<file path="src/rtl/usb_tx_controller.sv">
// -----------------------------------------------------------------------------
// usb_tx_controller
//
// Sequences the USB transmit encoder for one packet at a time: a clock-divided
// bit timer paces the slots, the SYNC pattern (0x80 LSB-first) is sent first,
// payload bytes are pulled from the upstream byte source and serialised
// LSB-first with bit stuffing, and the packet is closed with EOP
// (two SE0 slots followed by one J slot).
//
// Parameters
//   CLKS_PER_BIT  clocks per USB bit slot (>= 2)
//   STUFF_LIMIT   consecutive transmitted 1s that force a stuffed 0
//
// Ports
//   clk            system clock
//   n_rst          asynchronous, active-low reset
//   tx_start_i     request to send a packet; sampled only in IDLE
//   tx_data_i      payload byte from the source
//   tx_valid_i     tx_data_i / tx_last_i valid
//   tx_last_i      current byte is the final payload byte
//   tx_ready_o     one-clock pop strobe; the byte is latched this cycle
//   enc_data_o     bit presented to the encoder (0 = toggle line)
//   enc_new_bit_o  strobe on the final clock of each SYNC/DATA/STUFF slot
//   enc_eop_o      force SE0 on the encoder
//   enc_idle_o     force J on the encoder
//   tx_busy_o      packet in progress
//   tx_done_o      one-clock strobe, packet finished normally
//   tx_error_o     one-clock strobe, underflow abort
// -----------------------------------------------------------------------------
module usb_tx_controller #(
  parameter int CLKS_PER_BIT = 8,
  parameter int STUFF_LIMIT  = 6
) (
  input  logic       clk,
  input  logic       n_rst,
  input  logic       tx_start_i,
  input  logic [7:0] tx_data_i,
  input  logic       tx_valid_i,
  input  logic       tx_last_i,
  output logic       tx_ready_o,
  output logic       enc_data_o,
  output logic       enc_new_bit_o,
  output logic       enc_eop_o,
  output logic       enc_idle_o,
  output logic       tx_busy_o,
  output logic       tx_done_o,
  output logic       tx_error_o
);

  localparam int CW = (CLKS_PER_BIT > 1) ? $clog2(CLKS_PER_BIT) : 1;
  localparam int OW = $clog2(STUFF_LIMIT + 1);
  localparam logic [CW-1:0] CNT_MAX  = CW'(CLKS_PER_BIT - 1);
  localparam logic [OW-1:0] ONES_LIM = OW'(STUFF_LIMIT);

  typedef enum logic [2:0] {
    ST_IDLE    = 3'd0,
    ST_SYNC    = 3'd1,
    ST_DATA    = 3'd2,
    ST_STUFF   = 3'd3,
    ST_EOP_SE0 = 3'd4,
    ST_EOP_J   = 3'd5
  } state_e;

  state_e          state_q, state_d;
  logic [CW-1:0]   cnt_q, cnt_d;
  logic [2:0]      idx_q, idx_d;      // SYNC/DATA bit index, reused as SE0 slot index
  logic [7:0]      shreg_q, shreg_d;
  logic            last_q, last_d;    // byte in the shift register is the final one
  logic [OW-1:0]   ones_q, ones_d;
  logic            fin_q, fin_d;      // final data bit sent; a pending STUFF leads to EOP
  logic            abort_q, abort_d;  // underflow seen; suppresses tx_done

  logic            enc_data_q, enc_data_d;
  logic            enc_new_bit_q, enc_new_bit_d;
  logic            enc_eop_q, enc_eop_d;
  logic            enc_idle_q, enc_idle_d;
  logic            tx_busy_q, tx_busy_d;
  logic            tx_done_q, tx_done_d;

  logic            slot_end_s;
  logic            cur_bit_s;
  logic            stuff_req_s;
  logic            pop_s;
  logic            err_s;

  assign slot_end_s  = (cnt_q == CNT_MAX);
  // A 1 at this slot end that brings the run of ones up to the limit.
  assign stuff_req_s = cur_bit_s && ((ones_q + OW'(1)) == ONES_LIM);

  // Bit currently on the wire for the running slot.
  always_comb begin
    case (state_q)
      ST_SYNC:  cur_bit_s = (idx_q == 3'd7);
      ST_DATA:  cur_bit_s = shreg_q[0];
      ST_STUFF: cur_bit_s = 1'b0;
      default:  cur_bit_s = 1'b1;
    endcase
  end

  // Next-state logic: slot sequencing, byte pops, stuffing and abort.
  always_comb begin
    state_d = state_q;
    cnt_d   = cnt_q;
    idx_d   = idx_q;
    shreg_d = shreg_q;
    last_d  = last_q;
    ones_d  = ones_q;
    fin_d   = fin_q;
    abort_d = abort_q;
    pop_s   = 1'b0;
    err_s   = 1'b0;

    if (state_q == ST_IDLE) begin
      cnt_d = {CW{1'b0}};
    end else if (slot_end_s) begin
      cnt_d = {CW{1'b0}};
    end else begin
      cnt_d = cnt_q + CW'(1);
    end

    case (state_q)
      ST_IDLE: begin
        idx_d   = 3'd0;
        ones_d  = {OW{1'b0}};
        fin_d   = 1'b0;
        abort_d = 1'b0;
        if (tx_start_i && tx_valid_i) begin
          shreg_d = tx_data_i;
          last_d  = tx_last_i;
          pop_s   = 1'b1;
          state_d = ST_SYNC;
        end else begin
          state_d = ST_IDLE;
        end
      end

      ST_SYNC: begin
        if (slot_end_s) begin
          ones_d = cur_bit_s ? (ones_q + OW'(1)) : {OW{1'b0}};
          idx_d  = idx_q + 3'd1;
          if (idx_q == 3'd7) begin
            state_d = stuff_req_s ? ST_STUFF : ST_DATA;
          end else begin
            state_d = ST_SYNC;
          end
        end else begin
          state_d = ST_SYNC;
        end
      end

      ST_DATA: begin
        if (slot_end_s) begin
          ones_d  = cur_bit_s ? (ones_q + OW'(1)) : {OW{1'b0}};
          shreg_d = {1'b0, shreg_q[7:1]};
          idx_d   = idx_q + 3'd1;
          if (idx_q != 3'd7) begin
            state_d = stuff_req_s ? ST_STUFF : ST_DATA;
          end else if (last_q) begin
            fin_d   = 1'b1;
            state_d = stuff_req_s ? ST_STUFF : ST_EOP_SE0;
          end else if (tx_valid_i) begin
            // The pop happens at this slot end even when a STUFF slot follows.
            pop_s   = 1'b1;
            shreg_d = tx_data_i;
            last_d  = tx_last_i;
            state_d = stuff_req_s ? ST_STUFF : ST_DATA;
          end else begin
            // Source ran dry mid-packet: abort straight into EOP.
            err_s   = 1'b1;
            abort_d = 1'b1;
            state_d = ST_EOP_SE0;
          end
        end else begin
          state_d = ST_DATA;
        end
      end

      ST_STUFF: begin
        if (slot_end_s) begin
          ones_d  = {OW{1'b0}};
          state_d = fin_q ? ST_EOP_SE0 : ST_DATA;
        end else begin
          state_d = ST_STUFF;
        end
      end

      ST_EOP_SE0: begin
        if (slot_end_s) begin
          if (idx_q == 3'd1) begin
            idx_d   = 3'd0;
            state_d = ST_EOP_J;
          end else begin
            idx_d   = idx_q + 3'd1;
            state_d = ST_EOP_SE0;
          end
        end else begin
          state_d = ST_EOP_SE0;
        end
      end

      ST_EOP_J: begin
        if (slot_end_s) begin
          state_d = ST_IDLE;
        end else begin
          state_d = ST_EOP_J;
        end
      end

      default: begin
        state_d = ST_IDLE;
        cnt_d   = {CW{1'b0}};
      end
    endcase
  end

  // Encoder-facing outputs decoded from the next state so they can be registered
  // and still line up with the slot they describe.
  always_comb begin
    case (state_d)
      ST_SYNC:  enc_data_d = (idx_d == 3'd7);
      ST_DATA:  enc_data_d = shreg_d[0];
      ST_STUFF: enc_data_d = 1'b0;
      default:  enc_data_d = 1'b1;
    endcase
    enc_new_bit_d = ((state_d == ST_SYNC) || (state_d == ST_DATA) || (state_d == ST_STUFF)) &&
                    (cnt_d == CNT_MAX);
    enc_eop_d     = (state_d == ST_EOP_SE0);
    enc_idle_d    = (state_d == ST_IDLE) || (state_d == ST_EOP_J);
    tx_busy_d     = (state_d != ST_IDLE);
    tx_done_d     = (state_d == ST_EOP_J) && (cnt_d == CNT_MAX) && !abort_d;
  end

  // State, datapath and output registers.
  always_ff @(posedge clk or negedge n_rst) begin
    if (!n_rst) begin
      state_q       <= ST_IDLE;
      cnt_q         <= {CW{1'b0}};
      idx_q         <= 3'd0;
      shreg_q       <= 8'h00;
      last_q        <= 1'b0;
      ones_q        <= {OW{1'b0}};
      fin_q         <= 1'b0;
      abort_q       <= 1'b0;
      enc_data_q    <= 1'b1;
      enc_new_bit_q <= 1'b0;
      enc_eop_q     <= 1'b0;
      enc_idle_q    <= 1'b1;
      tx_busy_q     <= 1'b0;
      tx_done_q     <= 1'b0;
    end else begin
      state_q       <= state_d;
      cnt_q         <= cnt_d;
      idx_q         <= idx_d;
      shreg_q       <= shreg_d;
      last_q        <= last_d;
      ones_q        <= ones_d;
      fin_q         <= fin_d;
      abort_q       <= abort_d;
      enc_data_q    <= enc_data_d;
      enc_new_bit_q <= enc_new_bit_d;
      enc_eop_q     <= enc_eop_d;
      enc_idle_q    <= enc_idle_d;
      tx_busy_q     <= tx_busy_d;
      tx_done_q     <= tx_done_d;
    end
  end

  // Pop and abort strobes depend on tx_valid_i in the very cycle the byte is
  // taken, so they come straight from the registered state and the inputs.
  assign tx_ready_o    = pop_s;
  assign tx_error_o    = err_s;
  assign enc_data_o    = enc_data_q;
  assign enc_new_bit_o = enc_new_bit_q;
  assign enc_eop_o     = enc_eop_q;
  assign enc_idle_o    = enc_idle_q;
  assign tx_busy_o     = tx_busy_q;
  assign tx_done_o     = tx_done_q;

endmodule

</file>
<file path="config.mk">
export PLATFORM = ihp-sg13g2
export DESIGN_NAME = usb_tx_controller
export DESIGN_NICKNAME = d
export VERILOG_FILES = /design/src/rtl/usb_tx_controller.sv
export SDC_FILE = /design/constraint.sdc
export NUM_CORES = 1
export LEC_CHECK = 0
export BUFFER_PORTS_ARGS = -buffer_cell sg13g2_buf_4
export CORE_MARGIN = 20
export CORE_UTILIZATION = 60
export CTS_CLUSTER_SIZE = 8
export DETAILED_ROUTE_END_ITERATION = 6
export PLACE_DENSITY = 0.87
export SLEW_MARGIN = 20
export SYNTH_ARGS = -nofsm -noshare
export SYNTH_HDL_FRONTEND = slang
export SYNTH_SLANG_ARGS = --single-unit
</file>
<file path="constraint.sdc">
create_clock -name clk -period 3.2 [get_ports clk]
set_clock_uncertainty 0.2 [all_clocks]
set_input_delay 0.16 -clock clk [delete_from_list [all_inputs] [get_ports clk]]
set_output_delay 0.16 -clock clk [all_outputs]
set_load 0.02 [all_outputs]
</file>
<file path="ihp-sg13g2_excerpts/config.mk">
# Some lines of ihp-sg13g2/config.mk
# The design's config.mk overrides what is set with ?=.
export DONT_USE_CELLS += \
sg13g2_lgcp_1 \
sg13g2_sighold \
sg13g2_slgcp_1 \
sg13g2_dfrbp_2
export IO_PLACER_V ?= Metal2
export IO_PLACER_H ?= Metal3
export CORE_MARGIN ?= 17.5
export PLACE_DENSITY ?= 0.65
export MIN_ROUTING_LAYER    ?= Metal2
export MAX_ROUTING_LAYER    ?= Metal5
</file>
<file path="ihp-sg13g2_excerpts/tech.lef">
# Some lines of ihp-sg13g2/lef/sg13g2_tech.lef
LAYER Metal1
  TYPE ROUTING ;
  DIRECTION HORIZONTAL ;
  PITCH 0.42 ;
  WIDTH 0.16 ;
END Metal1
LAYER Metal2
  TYPE ROUTING ;
  DIRECTION VERTICAL ;
  PITCH 0.48 ;
  WIDTH 0.20 ;
END Metal2
LAYER Metal3
  TYPE ROUTING ;
  DIRECTION HORIZONTAL ;
  PITCH 0.42 ;
  WIDTH 0.20 ;
END Metal3
LAYER Metal4
  TYPE ROUTING ;
  DIRECTION VERTICAL ;
  PITCH 0.48 ;
  WIDTH 0.20 ;
END Metal4
LAYER Metal5
  TYPE ROUTING ;
  DIRECTION HORIZONTAL ;
  PITCH 0.42 ;
  WIDTH 0.20 ;
END Metal5
# Some lines of ihp-sg13g2/lef/sg13g2_stdcell.lef
SITE CoreSite
  CLASS CORE ;
  SIZE 0.48 BY 3.78 ;
END CoreSite
</file>
<file path="ihp-sg13g2_excerpts/setRC.tcl">
# Some lines of ihp-sg13g2/setRC.tcl
# kohm/um and pF/um, for estimates until the routed wires are extracted.
set_layer_rc -layer Metal2 -resistance 2.53519E-03 -capacitance 1.69121E-04
set_layer_rc -layer Metal3 -resistance 1.54329E-03 -capacitance 1.82832E-04
set_layer_rc -layer Metal4 -resistance 6.31424E-04 -capacitance 1.66454E-04
set_layer_rc -layer Metal5 -resistance 6.84051E-04 -capacitance 8.57431E-05
set_wire_rc -signal -resistance 2.07259E-03 -capacitance 1.73072E-04
set_wire_rc -clock -resistance 2.48603E-03 -capacitance 1.44812E-04
</file>
<file path="ihp-sg13g2_excerpts/cells.lib">
/* Parts of the Liberty data used for synthesis and timing (excerpt, values as in the source).
   Cells: for some kinds of gate, the type with the most total area after synthesis of the first
   run. It also covers part of the worst setup path after synthesis of the first run. Delay tables
   are given for some arcs of that path. Where several tables fit an arc's edges, the slowest sets
   its delay; tables that set no delay on this path are left out. The other tables are samples, cut
   to their first index points. Everything else is left out. */
/* ihp-sg13g2/lib/sg13g2_stdcell_typ_1p20V_25C.lib */
library (sg13g2_stdcell_typ_1p20V_25C) {
  delay_model : table_lookup;
  capacitive_load_unit (1,pf);
  leakage_power_unit : "1pW";
  time_unit : "1ns";
  voltage_unit : "1V";
  nom_temperature : 25;
  nom_voltage : 1.2;
  operating_conditions (sg13g2_stdcell_typ_1p20V_25C) {
    process : 1;
    temperature : 25;
    voltage : 1.2;
  }
  power_lut_template (POWER_7x7ds1) {
    variable_1 : input_transition_time;
    variable_2 : total_output_net_capacitance;
  }
  lu_table_template (TIMING_DELAY_7x7ds1) {
    variable_1 : input_net_transition;
    variable_2 : total_output_net_capacitance;
  }
  power_lut_template (passive_POWER_7x1ds1) {
    variable_1 : input_transition_time;
  }
  cell (sg13g2_a21oi_1) {
    area : 9.072;
    cell_leakage_power : 114.477;
    pin (Y) {
      direction : "output";
      function : "!((A1*A2)+B1)";
    }
    pin (A1) {
      direction : "input";
      capacitance : 0.00301392;
      rise_capacitance : 0.00298592;
      fall_capacitance : 0.00304192;
    }
    pin (A2) {
      direction : "input";
      capacitance : 0.00304949;
      rise_capacitance : 0.00309582;
      fall_capacitance : 0.00300316;
    }
    pin (B1) {
      direction : "input";
      capacitance : 0.00287829;
      rise_capacitance : 0.0029488;
      fall_capacitance : 0.00280779;
    }
  }
  cell (sg13g2_a221oi_1) {
    area : 14.5152;
    pin (Y) {
      direction : "output";
      function : "!((A1*A2)+(B1*B2)+C1)";
      timing () {
        related_pin : "B1";
        timing_sense : negative_unate;
        timing_type : combinational;
        when : "(A1 * !A2 * B2 * !C1)";
        cell_rise (TIMING_DELAY_7x7ds1) {
          index_1 ("0.0186, 0.0966, 0.174, 0.3294, 0.6408, 1.263, 2.5074");
          index_2 ("0.001, 0.0234, 0.039, 0.0648, 0.108, 0.18, 0.3");
          values ( \
            "0.0954356, 0.296232, 0.433787, 0.660945, 1.04095, 1.67418, 2.72955", \
            "0.122105, 0.32595, 0.464102, 0.691878, 1.0722, 1.70558, 2.76193", \
            "0.141586, 0.351917, 0.490416, 0.718543, 1.0994, 1.73289, 2.78956", \
            "0.169938, 0.40228, 0.54362, 0.772564, 1.15366, 1.78748, 2.84372", \
            "0.207464, 0.48954, 0.64349, 0.881386, 1.26593, 1.90095, 2.95675", \
            "0.254606, 0.618826, 0.801697, 1.06937, 1.4767, 2.12261, 3.17955", \
            "0.323366, 0.80188, 1.03714, 1.36095, 1.83484, 2.5348, 3.6255" \
          );
        }
      }
    }
    pin (A1) {
      direction : "input";
      capacitance : 0.00296655;
      rise_capacitance : 0.00294125;
      fall_capacitance : 0.00299185;
    }
    pin (A2) {
      direction : "input";
      capacitance : 0.00300247;
      rise_capacitance : 0.00305076;
      fall_capacitance : 0.00295419;
    }
    pin (B1) {
      direction : "input";
      capacitance : 0.00292453;
      rise_capacitance : 0.00291621;
      fall_capacitance : 0.00293285;
    }
    pin (B2) {
      direction : "input";
      capacitance : 0.00302059;
      rise_capacitance : 0.00308525;
      fall_capacitance : 0.00295594;
    }
    pin (C1) {
      direction : "input";
      capacitance : 0.0028559;
      rise_capacitance : 0.00293337;
      fall_capacitance : 0.00277843;
    }
  }
  cell (sg13g2_dfrbpq_1) {
    area : 48.9888;
    cell_leakage_power : 510.516;
    pin (Q) {
      direction : "output";
      function : "IQ";
      timing () {
        related_pin : "CLK";
        timing_sense : non_unate;
        timing_type : rising_edge;
        cell_rise (TIMING_DELAY_7x7ds1) {
          index_1 ("0.0186, 0.0966, 0.174, 0.3294, 0.6408, 1.263, 2.5074");
          index_2 ("0.001, 0.0234, 0.039, 0.0648, 0.108, 0.18, 0.3");
          values ( \
            "0.156312, 0.221556, 0.264872, 0.336742, 0.456284, 0.655461, 0.98727", \
            "0.193883, 0.259702, 0.303134, 0.374646, 0.494267, 0.693571, 1.02603", \
            "0.219552, 0.28525, 0.328671, 0.400172, 0.519756, 0.718981, 1.05283", \
            "0.258003, 0.323679, 0.367198, 0.438686, 0.558207, 0.75734, 1.0894", \
            "0.313349, 0.378983, 0.422406, 0.494019, 0.613563, 0.812697, 1.14462", \
            "0.389671, 0.455303, 0.498808, 0.570266, 0.689911, 0.889149, 1.22102", \
            "0.492522, 0.55849, 0.601935, 0.673454, 0.793027, 0.992345, 1.32417" \
          );
        }
      }
    }
    pin (CLK) {
      direction : "input";
      capacitance : 0.00276968;
      rise_capacitance : 0.00296935;
      fall_capacitance : 0.00253673;
      internal_power () {
        rise_power (passive_POWER_7x1ds1) {
          index_1 ("0.0186, 0.0966");
          values ( \
            "0.0110468, 0.0106605" \
          );
        }
      }
    }
    pin (D) {
      direction : "input";
      capacitance : 0.00141962;
      rise_capacitance : 0.00140953;
      fall_capacitance : 0.00142972;
    }
    pin (RESET_B) {
      direction : "input";
      capacitance : 0.00508666;
      rise_capacitance : 0.00509659;
      fall_capacitance : 0.00507838;
    }
    ff (IQ,IQN) {
      clear : "RESET_B'";
      clocked_on : "CLK";
      next_state : "D";
    }
  }
  cell (sg13g2_inv_1) {
    area : 5.4432;
    cell_leakage_power : 63.0032;
    pin (Y) {
      direction : "output";
      function : "!(A)";
    }
    pin (A) {
      direction : "input";
      capacitance : 0.00286745;
      rise_capacitance : 0.0029192;
      fall_capacitance : 0.00281571;
    }
  }
  cell (sg13g2_nand2_1) {
    area : 7.2576;
    cell_leakage_power : 81.2456;
    pin (Y) {
      direction : "output";
      function : "!(A*B)";
      internal_power () {
        related_pin : "B";
        rise_power (POWER_7x7ds1) {
          index_1 ("0.0186, 0.0966");
          index_2 ("0.001, 0.0234, 0.039");
          values ( \
            "0.00191815, 0.00206323, 0.00203896", \
            "0.00176814, 0.00192937, 0.00193448" \
          );
        }
      }
    }
    pin (A) {
      direction : "input";
      capacitance : 0.00288593;
      rise_capacitance : 0.00292764;
      fall_capacitance : 0.00284422;
    }
    pin (B) {
      direction : "input";
      capacitance : 0.00297812;
      rise_capacitance : 0.00309603;
      fall_capacitance : 0.0028602;
    }
  }
  cell (sg13g2_o21ai_1) {
    area : 9.072;
    pin (Y) {
      direction : "output";
      function : "!((A1+A2)*B1)";
      timing () {
        related_pin : "A1";
        timing_sense : negative_unate;
        timing_type : combinational;
        cell_rise (TIMING_DELAY_7x7ds1) {
          index_1 ("0.0186, 0.0966, 0.174, 0.3294, 0.6408, 1.263, 2.5074");
          index_2 ("0.001, 0.0234, 0.039, 0.0648, 0.108, 0.18, 0.3");
          values ( \
            "0.0668415, 0.223627, 0.330984, 0.508018, 0.804765, 1.29807, 2.12143", \
            "0.0953483, 0.256032, 0.363672, 0.540956, 0.837477, 1.33134, 2.15476", \
            "0.113884, 0.283765, 0.391799, 0.569293, 0.86581, 1.36012, 2.18272", \
            "0.14018, 0.334521, 0.447091, 0.626565, 0.923634, 1.41808, 2.24234", \
            "0.177062, 0.419033, 0.545726, 0.737104, 1.04045, 1.5361, 2.35958", \
            "0.230108, 0.545586, 0.69841, 0.92049, 1.25197, 1.76604, 2.59242", \
            "0.311662, 0.729801, 0.929623, 1.20332, 1.59581, 2.17108, 3.04503" \
          );
        }
      }
    }
    pin (A1) {
      direction : "input";
      capacitance : 0.00337155;
      rise_capacitance : 0.00346418;
      fall_capacitance : 0.00327892;
    }
    pin (A2) {
      direction : "input";
      capacitance : 0.0033406;
      rise_capacitance : 0.00352754;
      fall_capacitance : 0.00315366;
    }
    pin (B1) {
      direction : "input";
      capacitance : 0.00320963;
      rise_capacitance : 0.00329962;
      fall_capacitance : 0.00311964;
    }
  }
}
</file>
Use of the excerpt's cells after synthesis of the first run
{"cell": "dfrbpq_1", "count": 29, "total_area_um2": 1420.7}
{"cell": "nand2_1", "count": 27, "total_area_um2": 196.0}
{"cell": "a21oi_1", "count": 12, "total_area_um2": 108.9}
{"cell": "inv_1", "count": 15, "total_area_um2": 81.6}
{"cell": "o21ai_1", "count": 9, "total_area_um2": 81.6}
{"cell": "a221oi_1", "count": 3, "total_area_um2": 43.5}
{"cell": "types not in the excerpt (25)", "count": 90, "total_area_um2": 932.3}
{"cell": "total", "count": 185, "total_area_um2": 2864.6}

Cell delays on the worst setup path before layout of the first run
OpenSTA, ideal clock, no wires.
{"block": "synth_launch", "kind": "reg-to-reg", "launch_clock_arrival_ns": 0.0000}
{"cell": "dfrbpq_1", "arc": "CLK -> Q", "edges": "rise -> rise", "input_transition_ns": 0.0000, "fanout": 7, "load_cap_pF": 0.0234, "cell_delay_ns": 0.2124}
{"cell": "and3_2", "arc": "C -> X", "edges": "rise -> rise", "input_transition_ns": 0.1031, "fanout": 5, "load_cap_pF": 0.0153, "cell_delay_ns": 0.1849}
{"cell": "nand3_1", "arc": "B -> Y", "edges": "rise -> fall", "input_transition_ns": 0.0585, "fanout": 5, "load_cap_pF": 0.0175, "cell_delay_ns": 0.1692}
{"cell": "o21ai_1", "arc": "A1 -> Y", "edges": "fall -> rise", "input_transition_ns": 0.1696, "fanout": 1, "load_cap_pF": 0.0027, "cell_delay_ns": 0.1254}
{"cell": "buf_2", "arc": "A -> X", "edges": "rise -> rise", "input_transition_ns": 0.0779, "fanout": 9, "load_cap_pF": 0.0477, "cell_delay_ns": 0.1567}
{"cell": "nand2_2", "arc": "B -> Y", "edges": "rise -> fall", "input_transition_ns": 0.1062, "fanout": 2, "load_cap_pF": 0.0058, "cell_delay_ns": 0.0710}
{"cell": "a221oi_1", "arc": "B1 -> Y", "edges": "fall -> rise", "input_transition_ns": 0.0390, "fanout": 1, "load_cap_pF": 0.0057, "cell_delay_ns": 0.1449}
{"cell": "nor4_2", "arc": "D -> Y", "edges": "rise -> fall", "input_transition_ns": 0.1423, "fanout": 1, "load_cap_pF": 0.0014, "cell_delay_ns": 0.0554}
{"block": "synth_path_end", "arrival_time_ns": 1.1199, "required_time_ns": 2.8709, "setup_slack_ns": 1.7510}

==> key figures, run 1 <==
Status
  – Run status: finished, final reports clean

Placed design
  – Placer's final routability congestion estimate: 0.514
  – Count of input and output buffers: 20
  – Setup slack at placement: 1.54 ns
  – HPWL reported at the end of detailed placement: 4.05 mm

Die
  – Well tap count: 0
  – Die Height: 109 um
  – # rows: 17
  – Total die area: 11900 um^2
  – Chip Width: 109 um
  – Placeable core region: 4410 um^2
  – I/O Pins: 21
  – Initial standard-cell utilization of the core: 65.0%

Worst setup path
  – FF-to-FF setup slack: 1.48 ns
  – CP Capture Type: output pin
  – Critical path origin: state_q[1]
  – R2R Path Start: idx_q[1]
  – Critical Path Most Common Cell: sg13g2_buf_1
  – Category of the worst setup path launch point: register
  – Crit Path Class: register to output pin
  – Capturing element of the worst setup path: tx_ready_o
  – Required time reported for the critical path endpoint: 2.84 ns
  – Endpoint of the most critical register-to-register path: enc_data_o
  – Series of cell instances along the critical path: buf_1, buf_1, nand3_1, o21ai_1, buf_1, buf_4
  – Largest driver fanout on the critical path: 8
  – Slowest-stage cell, CP: sg13g2_dfrbpq_1
  – Largest stage delay on the critical path: 0.22 ns
  – Arrival time at the worst endpoint: 1.58 ns
  – Worst r2r path cells: 7

Timing
  – Worst slew margin relative to its limit: 89.3%
  – Setup repair after global routing missed its margin: false
  – Achievable Freq: 514 MHz
  – Final Hold Fails: 0
  – Post-route worst hold slack: 0.0594 ns
  – Slew at the pin closest to its max-slew limit: 0.268 ns
  – Max-slew violation count: 0
  – Setup Viol. Count Final: 0
  – Total Neg Setup Slack: 0 ns
  – Max-fanout violation count: 0
  – Clock period minus final worst setup slack: 1.94 ns
  – Fin worst setup slack: 1.26 ns
  – Tcrit/Tclk final: 60.8%

Detailed routing
  – Total wire length after detailed routing: 5.46 mm
  – Vias after detailed routing: 1471
  – Mean number of vias per cell: 6.37
  – Metal2 Routed Length: 2.79 mm
  – Initial DRC Count: 172
  – TritonRoute pass-1 iters: 4
  – Routed Metal3 length: 2.39 mm
  – Mean routed wirelength per cell: 23.6 um
  – Drt drc: 0
  – Residual antenna-violating net count after detailed routing: 0
  – Metal4 WL post-DR: 283 um

Power
  – Switching portion of total power: 14.5%
  – PwrDens: 188 nW/um^2
  – Leakage Power: 0.0865 uW
  – Psw: 93.2 uW
  – Internal Dissipation: 548 uW
  – Clock power frac: 22.3%
  – Peak supply drop: 1.57 mV
  – Combinational share of power: 3.5%
  – Sequential share of power: 74.2%

Job
  – Max cap viols: 0

Global route
  – Total overflow reported by the global router: 0
  – Global-route total usage across every layer: 6.91%
  – Maximum number of pins on one net before global-route repair: 9
  – Number of antenna violations at the first check in global routing: 0
  – Wire length of the first global-routing pass: 9.14 mm
  – Via count of the first global-routing pass: 1508

Clock tree
  – TritonCTS clock tree: built
  – H-tree levels: 3
  – Number of setup buffers added after CTS: 0
  – Reg clk slew, reported paths: 0.05 ns
  – Resize count post-CTS: 0
  – Maximum buffer depth of the clock tree: 2
  – CTS buffer count: 9
  – Number of sinks driven by the clock tree: 29
  – Hold buffers post-CTS: 10
  – Root buffer cell: sg13g2_buf_2
  – Worst-skew pair later-pin latency: 0.24 ns

Logic synthesis
  – Number of distinct standard cells referenced by the synthesized netlist: 31
  – Share of the synthesized area in the top cell type: 49.6%
  – Number of warning messages in the yosys log: 1
  – Synthesis-stage register bit count: 29
  – Synth top area cells: sg13g2_dfrbpq_1 50%, sg13g2_nand2_1 6.8%, sg13g2_nand3_1 4.1%
  – Syn Area/Cell: 15.5 um^2
  – Post-synthesis cell type with the largest combined area: sg13g2_dfrbpq_1
  – Share of the yosys chip area belonging to registers: 49.6%
  – Cell count after synthesis: 185
  – Post-Syn Nets: 198
  – Mapped cell area: 2860 um^2

Layout
  – Layout overhead on the synthesized area: 19.1%
  – Fraction of final layout cells with drive strength greater than 1: 14.7%
  – Final design utilization: 77.3%
  – # fillers: 189
  – Net total in the final layout: 243
  – Antenna diodes: 0

Min path
  – Beginning of the worst hold path: tx_start_i
  – Type of the most critical hold path: input port to register
[placed cells by master, fill, tap and decap left out]
master,count
sg13g2_buf_1,11
sg13g2_a21oi_1,12
sg13g2_xor2_1,1
sg13g2_nand2b_1,6
sg13g2_and3_2,1
sg13g2_or3_1,2
sg13g2_nor2b_1,6
sg13g2_nand3_1,13
sg13g2_inv_1,18
sg13g2_xnor2_1,1
sg13g2_o21ai_1,9
sg13g2_buf_2,9
sg13g2_and4_1,1
sg13g2_a21o_1,6
sg13g2_nand3b_1,1
sg13g2_nand4_1,4
sg13g2_nor2_1,11
sg13g2_buf_4,20
sg13g2_a221oi_1,3
sg13g2_a22oi_1,9
sg13g2_nand2_2,1
sg13g2_nor4_1,2
sg13g2_nor3_1,6
sg13g2_nor4_2,2
sg13g2_nor2b_2,1
sg13g2_dlygate4sd3_1,10
sg13g2_and3_1,1
sg13g2_or2_1,3
sg13g2_and2_1,5
sg13g2_nand2_1,27
sg13g2_dfrbpq_1,29
[power groups by stage]
stage	logic [uW]	registers, uW	clock network, uW
4_1_cts	22.5	476	145
3_5_place_dp	14.6	483	0
3_3_place_gp	14.3	483	0
6_report	22.7	476	143
2_1_floorplan	0.669	483	0
5_1_grt	23.7	475	164
[Yosys cell counts, drive strengths merged]
cell type  count
xor2           1
nand3         13
a21oi         12
nand2b         6
nor3           6
a22oi          9
a21o           6
a221oi         3
or2            3
nand2         28
and4           1
o21ai          9
nor2          11
inv           15
xnor2          1
nor4           4
nor2b          7
or3            2
nand3b         1
and2           5
buf            7
and3           2
dfrbpq        29
nand4          4
[worst min path at each step]
stage                       endpoint  slack [ns]  cells after the start
final                         last_q        0.06                      4
after global routing         abort_q        0.07                      4
after CTS                     last_q        0.05                      4
after detailed placement  shreg_q[7]         0.1                      2
after global placement     ones_q[1]        0.09                      2
after floorplan           shreg_q[0]        0.05                      2
[state kept, by name, indices dropped and copies added (netlist names)]
signal,cells
last_q,1
idx_q,3
enc_eop_o,1
cnt_q,3
abort_q,1
state_q,3
enc_data_o,1
tx_done_o,1
tx_busy_o,1
enc_new_bit_o,1
ones_q,3
fin_q,1
enc_idle_o,1
shreg_q,8
[cells by family after synthesis]
kind of cell | after synthesis | synth area share, %
compound gates | 39 | 14.2
flops | 29 | 49.6
xor+xnor | 2 | 1.01
simple gates | 93 | 29.3
buf+inv | 22 | 5.83
[through the flow]
step | cell area, um^2 | total power [uW] | std cells
3_5_place_dp | 3150 | 497 | 209
6_report | 3410 | 641 | 231
3_3_place_gp | 3150 | 497 | 209
5_1_grt | 3410 | 662 | 231
4_1_cts | 3410 | 643 | 231
2_1_floorplan | 2860 | 484 | 185
[layout make-up]
cell class | instances | area [um^2] | share of cell area [%]
multi-input cells | 134 | 1280 | 37.4
inverters | 15 | 81.6 | 2.39
clock buffers | 9 | 81.6 | 2.39
repair buffers | 41 | 533 | 15.6
flip-flops and latches | 29 | 1420 | 41.6
clock inverters | 3 | 16.3 | 0.479
[layer usage]
metal   track usage (%)  part of all wire (%)  vias up
Metal4           0.0800                   5.2        0
Metal5                0                     0        -
Metal1                -                     -      751
Metal2             17.6                    51      666
Metal3             10.8                    44       54
[critical path, delay by kind of cell (launching register included)]
family	cells	cell delay [ns]
compound gates	1	0.21
flops	1	0.22
buf+inv	4	0.70
simple gates	1	0.22
No activity file was read; power rests on OpenSTA's default activity.
==> run 2: changes to the inputs <==
Settings changed: ABC_AREA from default to 1, CORE_UTILIZATION 60 to 57, PLACE_DENSITY 0.87 to 0.83.
Clock period 3.2 ns to 2 ns, I/O delays scaled along.
==> run 2 against run 1 <==
Compared with the run above: core utilization is 4.8 points lower; worst hold slack worse by 0.0079 ns; total power grew to 2.7 times the previous value; cell count grew 10%; first-iteration DRC count down 40%; routed wire length decreased by 6.7%; via count down 4.0%; sequential cell count is the same; clock power grew 120%; non-clock buffer count shrank 4; critical path type unchanged; highest routed layer unchanged.
==> key figures, run 2 <==
Power
  – Internal Dissipation: 1290 uW
  – Peak supply drop: 4.64 mV
  – Psw: 447 uW
  – PwrDens: 498 nW/um^2
  – Switching portion of total power: 25.8%
  – Leakage Power: 0.101 uW
  – Sequential share of power: 59.1%
  – Clock power frac: 17.8%
  – Combinational share of power: 23.1%

Global route
  – Global-route total usage across every layer: 6.31%
  – Maximum number of pins on one net before global-route repair: 9
  – Number of antenna violations at the first check in global routing: 0
  – Total overflow reported by the global router: 0
  – Wire length of the first global-routing pass: 8.47 mm
  – Via count of the first global-routing pass: 1466

Min path
  – Worst Hold Depth: 5
  – Hold endpoint: abort_q
  – Type of the most critical hold path: input port to register
  – Beginning of the worst hold path: tx_valid_i

Detailed routing
  – Metal4 WL post-DR: 172 um
  – Mean number of vias per cell: 5.56
  – Mean routed wirelength per cell: 20.1 um
  – Routed Metal3 length: 2.19 mm
  – Residual antenna-violating net count after detailed routing: 0
  – Vias after detailed routing: 1412
  – Metal2 Routed Length: 2.73 mm
  – Initial DRC Count: 103
  – Total wire length after detailed routing: 5.09 mm
  – TritonRoute pass-1 iters: 4
  – Drt drc: 0

Clock tree
  – Number of sinks driven by the clock tree: 29
  – Worst-skew pair later-pin latency: 0.21 ns
  – TritonCTS clock tree: built
  – H-tree levels: 3
  – Number of setup buffers added after CTS: 0
  – CTS buffer count: 9
  – Hold buffers post-CTS: 11
  – Root buffer cell: sg13g2_buf_4
  – Reg clk slew, reported paths: 0.04 ns
  – Resize count post-CTS: 0
  – Maximum buffer depth of the clock tree: 2

Timing
  – Max-fanout violation count: 0
  – Max-slew violation count: 0
  – Final Hold Fails: 0
  – Setup repair after global routing missed its margin: false
  – Total Neg Setup Slack: 0 ns
  – Achievable Freq: 565 MHz
  – Worst slew margin relative to its limit: 87.6%
  – Setup Viol. Count Final: 0
  – Tcrit/Tclk final: 88.6%
  – Slew at the pin closest to its max-slew limit: 0.311 ns
  – Clock period minus final worst setup slack: 1.77 ns

Layout
  – Most common cell after layout, fill and taps aside: sg13g2_nand2_1
  – Largest Register: shreg_q
  – Fraction of final layout cells with drive strength greater than 1: 17.3%
  – Non-filler instance count after layout: 254
  – Net total in the final layout: 266
  – Most frequent cells in the layout: 47 x sg13g2_nand2_1, 33 x sg13g2_inv_1, 29 x sg13g2_dfrbpq_1, 29 x sg13g2_buf_4, 26 x sg13g2_nor2_1
  – Layout overhead on the synthesized area: 21.4%
  – Antenna diodes: 0
  – Max reg flops: 8

Logic synthesis
  – Dominant synthesized flop cell: sg13g2_dfrbpq_1
  – Share of the yosys chip area belonging to registers: 49.5%
  – Post-Syn Nets: 219
  – Mapped cell area: 2870 um^2
  – Share of the synthesized area in the top cell type: 49.5%
  – Number of warning messages in the yosys log: 1
  – Syn Area/Cell: 13.9 um^2
  – Number of distinct standard cells referenced by the synthesized netlist: 21
  – Library cell with the highest instance count after synthesis: sg13g2_nand2_1
  – Top cells by instance count after synthesis: 47 x sg13g2_nand2_1, 30 x sg13g2_inv_1, 29 x sg13g2_dfrbpq_1
  – Cell count after synthesis: 206
  – Post-synthesis cell type with the largest combined area: sg13g2_dfrbpq_1
  – Synth top area cells: sg13g2_dfrbpq_1 50%, sg13g2_nand2_1 12%, sg13g2_nand3_1 6.6%
  – Synthesis-stage register bit count: 29

Placed design
  – Count of input and output buffers: 20
  – HPWL reported at the end of detailed placement: 3.86 mm
  – Placer's final routability congestion estimate: 0.498
  – Number of cells in the design after placement: 231

Worst setup path
  – Required time reported for the critical path endpoint: 1.70 ns
  – Largest driver fanout on the critical path: 7
  – Category of the worst setup path launch point: register
  – Crit Path Class: register to output pin
  – R2R Path Start: state_q[1]
  – Worst r2r path cells: 12
  – Arrival time at the worst endpoint: 1.47 ns
  – Endpoint of the most critical register-to-register path: enc_data_o
  – CP Capture Type: output pin
  – FF-to-FF setup slack: 0.32 ns

Die
  – Die Height: 111 um
  – I/O Pins: 21
  – Total die area: 12300 um^2
  – Chip Width: 111 um
  – Initial standard-cell utilization of the core: 59.8%
  – Well tap count: 0
  – Placeable core region: 4800 um^2
  – # rows: 18

Status
  – Run status: finished, final reports clean

Job
  – Max cap viols: 0
## run 2: critical path: stages, from the launching register on
cell,delay [ns]
sg13g2_dfrbpq_1,0.21
sg13g2_nor2_1,0.13
sg13g2_inv_1,0.05
sg13g2_nor2_1,0.25
sg13g2_nand2b_1,0.20
sg13g2_nand2_1,0.08
sg13g2_nand2_2,0.08
sg13g2_inv_1,0.12
sg13g2_buf_4,0.14
## run 2: layer usage
metal	up-vias	GRT usage, %	part of all wire [%]
Metal4	0	0.435	3.4
Metal5	-	0	0
Metal3	30	9.21	43
Metal1	767	-	-
Metal2	615	16.6	54
## run 2: per-stage QoR
| step | instance area (um^2) | hold WS, ns | utilization, % | worst slack [ns] | total power, uW |
|---|---|---|---|---|---|
| after CTS | 3480 | 0.0379 | 72.6 | 0.231 | 1740 |
| final | 3480 | 0.0515 | 72.6 | 0.229 | 1730 |
| after global placement | 3160 | 0.0773 | 65.8 | 0.382 | 1410 |
| after floorplan | 2870 | -0.00299 | - | 0.606 | 1290 |
| after global routing | 3480 | 0.0527 | 72.6 | 0.0212 | 1830 |
| after detailed placement | 3160 | 0.0847 | 65.8 | 0.363 | 1420 |
## run 2: cell families after synthesis
group	synth area share, %
simple gates	35.4
flops	49.5
buf+inv	7.65
compound gates	7.40
## run 2: worst max path at each step
| stage | slack, ns | startpoint | depth (start not counted) | to |
|---|---|---|---|---|
| 3_3_place_gp | 0.38 | state_q[1] | 12 | enc_data_o |
| 6_report | 0.23 | state_q[1] | 8 | tx_ready_o |
| 4_1_cts | 0.23 | state_q[1] | 8 | tx_ready_o |
| 2_1_floorplan | 0.61 | state_q[2] | 11 | enc_data_o |
| 5_1_grt | 0.02 | state_q[1] | 8 | tx_ready_o |
| 3_5_place_dp | 0.36 | state_q[1] | 12 | enc_data_o |
## run 2: area by class of cell
type / instances / area (um^2)
Timing Repair Buffer: 37 / 513
Multi-Input combinational cell: 145 / 1230
Clock buffer: 9 / 131
Inverter: 31 / 174
Fill cell: 243 / 1320
Clock inverter: 3 / 16.3
Sequential cell: 29 / 1420
## run 2: power groups by stage
stage | logic (uW) | registers [uW] | clock network [uW]
CTS | 401 | 1020 | 316
finish | 401 | 1020 | 309
global placement | 377 | 1030 | 0
detailed placement | 386 | 1030 | 0
floorplan | 269 | 1020 | 0
global route | 453 | 1040 | 339
==> run 3: changes to the inputs <==
Settings changed: SETUP_SLACK_MARGIN from default to 0.5, SKIP_LAST_GASP from default to 1.
==> run 3 against run 2 <==
Compared with the run above: cell count grew 7.9%; sequential share of layout area decreased by 2.2 points; first-iteration DRC count increased by 0.97%; sequential cell count unchanged; combinational power rose by 13%; critical path depth increased by 5; total power rose by 3.6%; via count rose by 10%; register-to-register slack gained 0.23 ns.
==> key figures, run 3 (same netlist as run 2, synthesis figures left out) <==
Worst setup path
  – Required time reported for the critical path endpoint: 1.89 ns
  – Largest driver fanout on the critical path: 8
  – Category of the worst setup path launch point: register
  – CP Capture Type: register
  – Crit Path Class: register to register
  – Arrival time at the worst endpoint: 1.33 ns

Layout
  – Final design utilization: 77.2%
  – Net total in the final layout: 286
  – Antenna diodes: 0
  – Most frequent cells in the layout: 41 x sg13g2_nand2_1, 30 x sg13g2_inv_1, 30 x sg13g2_buf_4, 25 x sg13g2_dfrbpq_1, 22 x sg13g2_nor2_1
  – Area of the multi-input gates: 1270 um^2
  – Largest Register: shreg_q
  – Max reg flops: 8
  – Register cell area after layout: 1430 um^2
  – Fraction of final layout cells with drive strength greater than 1: 24.8%
  – Non-filler instance count after layout: 274
  – Most common cell after layout, fill and taps aside: sg13g2_nand2_1
  – # fillers: 223
  – Layout overhead on the synthesized area: 29.2%

Timing
  – Worst slew margin relative to its limit: 90.4%
  – Max-slew violation count: 0
  – Total Neg Setup Slack: 0 ns
  – Setup Viol. Count Final: 0
  – Final Hold Fails: 0
  – Achievable Freq: 692 MHz
  – Clock period minus final worst setup slack: 1.45 ns
  – Setup repair after global routing missed its margin: false
  – Max-fanout violation count: 0
  – Fin worst setup slack: 0.555 ns
  – Slew at the pin closest to its max-slew limit: 0.240 ns
  – Tcrit/Tclk final: 72.3%

Power
  – PwrDens: 485 nW/um^2
  – Leakage Power: 0.0914 uW
  – Peak supply drop: 4.78 mV

Detailed routing
  – Initial DRC Count: 104
  – Residual antenna-violating net count after detailed routing: 0
  – Mean number of vias per cell: 5.68
  – Vias after detailed routing: 1557
  – TritonRoute pass-1 iters: 4
  – Drt drc: 0
  – Mean routed wirelength per cell: 20.4 um
  – Total wire length after detailed routing: 5.59 mm

Global route
  – Via count of the first global-routing pass: 1537
  – Wire length of the first global-routing pass: 8.72 mm
  – Global-route total usage across every layer: 6.49%
  – Total overflow reported by the global router: 0
  – Maximum number of pins on one net before global-route repair: 9
  – Number of antenna violations at the first check in global routing: 0

Job
  – Max cap viols: 0

Clock tree
  – Root buffer cell: sg13g2_buf_4
  – Worst-skew pair later-pin latency: 0.21 ns
  – H-tree levels: 3
  – TritonCTS clock tree: built
  – Number of sinks driven by the clock tree: 29
  – CTS buffer count: 9
  – Reg clk slew, reported paths: 0.04 ns
  – Maximum buffer depth of the clock tree: 2

Die
  – Total die area: 12300 um^2
  – Die Height: 111 um
  – Initial standard-cell utilization of the core: 59.8%
  – Well tap count: 0
  – I/O Pins: 21
  – # rows: 18
  – Placeable core region: 4800 um^2
  – Chip Width: 111 um

Placed design
  – Setup slack at placement: 0.363 ns
  – HPWL reported at the end of detailed placement: 3.86 mm
  – Number of cells in the design after placement: 231
  – Placer's final routability congestion estimate: 0.498
  – Count of input and output buffers: 20

Min path
  – Type of the most critical hold path: input port to register

Status
  – Run status: finished, final reports clean
## run 3: cell types whose count changed in the layout (fill, tap and decap cells not counted), sizes merged
cell	previous run	this run
buf	35	55
## run 3: path summary, 6_finish.rpt
path | slack (ns) | start | depth (start not counted) | to
worst min register to register | 0.10 | shreg_q[7] | 2 | shreg_q[7]
worst max register to register | 0.55 | state_q[1] | 13 | enc_data_o
worst max-delay path | 0.55 | state_q[1] | 13 | enc_data_o
min in group asynchronous | 0.24 | n_rst | 2 | shreg_q[4]
max in group asynchronous | 0.81 | n_rst | 4 | state_q[2]
worst min-delay path | 0.06 | tx_valid_i | 5 | abort_q
## run 3: worst max-delay path, stage by stage, from the launching register on
cell and delay, ns:
sg13g2_dfrbpq_2 0.21, sg13g2_inv_1 0.06, sg13g2_nor3_2 0.14, sg13g2_nand2_2 0.10, sg13g2_buf_1 0.12, sg13g2_inv_4 0.06
sg13g2_nand2_2 0.05, sg13g2_nand2_2 0.03, sg13g2_nand2_2 0.06, sg13g2_nand2_2 0.06, sg13g2_nor2_1 0.04, sg13g2_a21oi_1 0.07
sg13g2_nor2_1 0.05, sg13g2_nor2_1 0.06
## run 3: cell type report
type,instances,share of cell area [%]
Multi-Input combinational cell,145,34.3
Timing Repair Buffer,57,18.2
Sequential cell,29,38.5
Inverter,31,4.95
Clock inverter,3,0.441
Clock buffer,9,3.53
## run 3: what timing repair did
| action | 4_1_cts | 5_1_grt |
|---|---|---|
| gates resized for setup | 4 | 19 |
| hold buffers | 11 | 0 |
| hold endpoints to repair | 12 | 0 |
| pin swaps | 5 | 5 |
| gates cloned | 0 | 0 |
| setup endpoints to repair | 13 | 8 |
| setup buffers | 8 | 12 |
## run 3: metal layers
metal   track usage [%]  vias to the layer above  wire (um)  part of all wire [%]
Metal1                -                      810          -                     -
Metal2             17.2                      683       2980                    53
Metal3             9.44                       62       2310                    41
Metal4            0.435                        2        300                   5.4
Metal5                0                        -          3                 0.054
## run 3: power by group
group | internal (uW) | switching [uW] | total [uW]
Combinational | 186 | 267 | 453
Sequential | 967 | 66.1 | 1030
Clock | 169 | 142 | 311
## run 3: through the flow
step | instance area, um^2 | total power (uW) | hold WS [ns]
4_1_cts | 3560 | 1760 | 0.0379
2_1_floorplan | 2870 | 1290 | -0.00299
3_5_place_dp | 3160 | 1420 | 0.0847
3_3_place_gp | 3160 | 1410 | 0.0773
5_1_grt | 3710 | 1890 | 0.0523
6_report | 3710 | 1800 | 0.0612
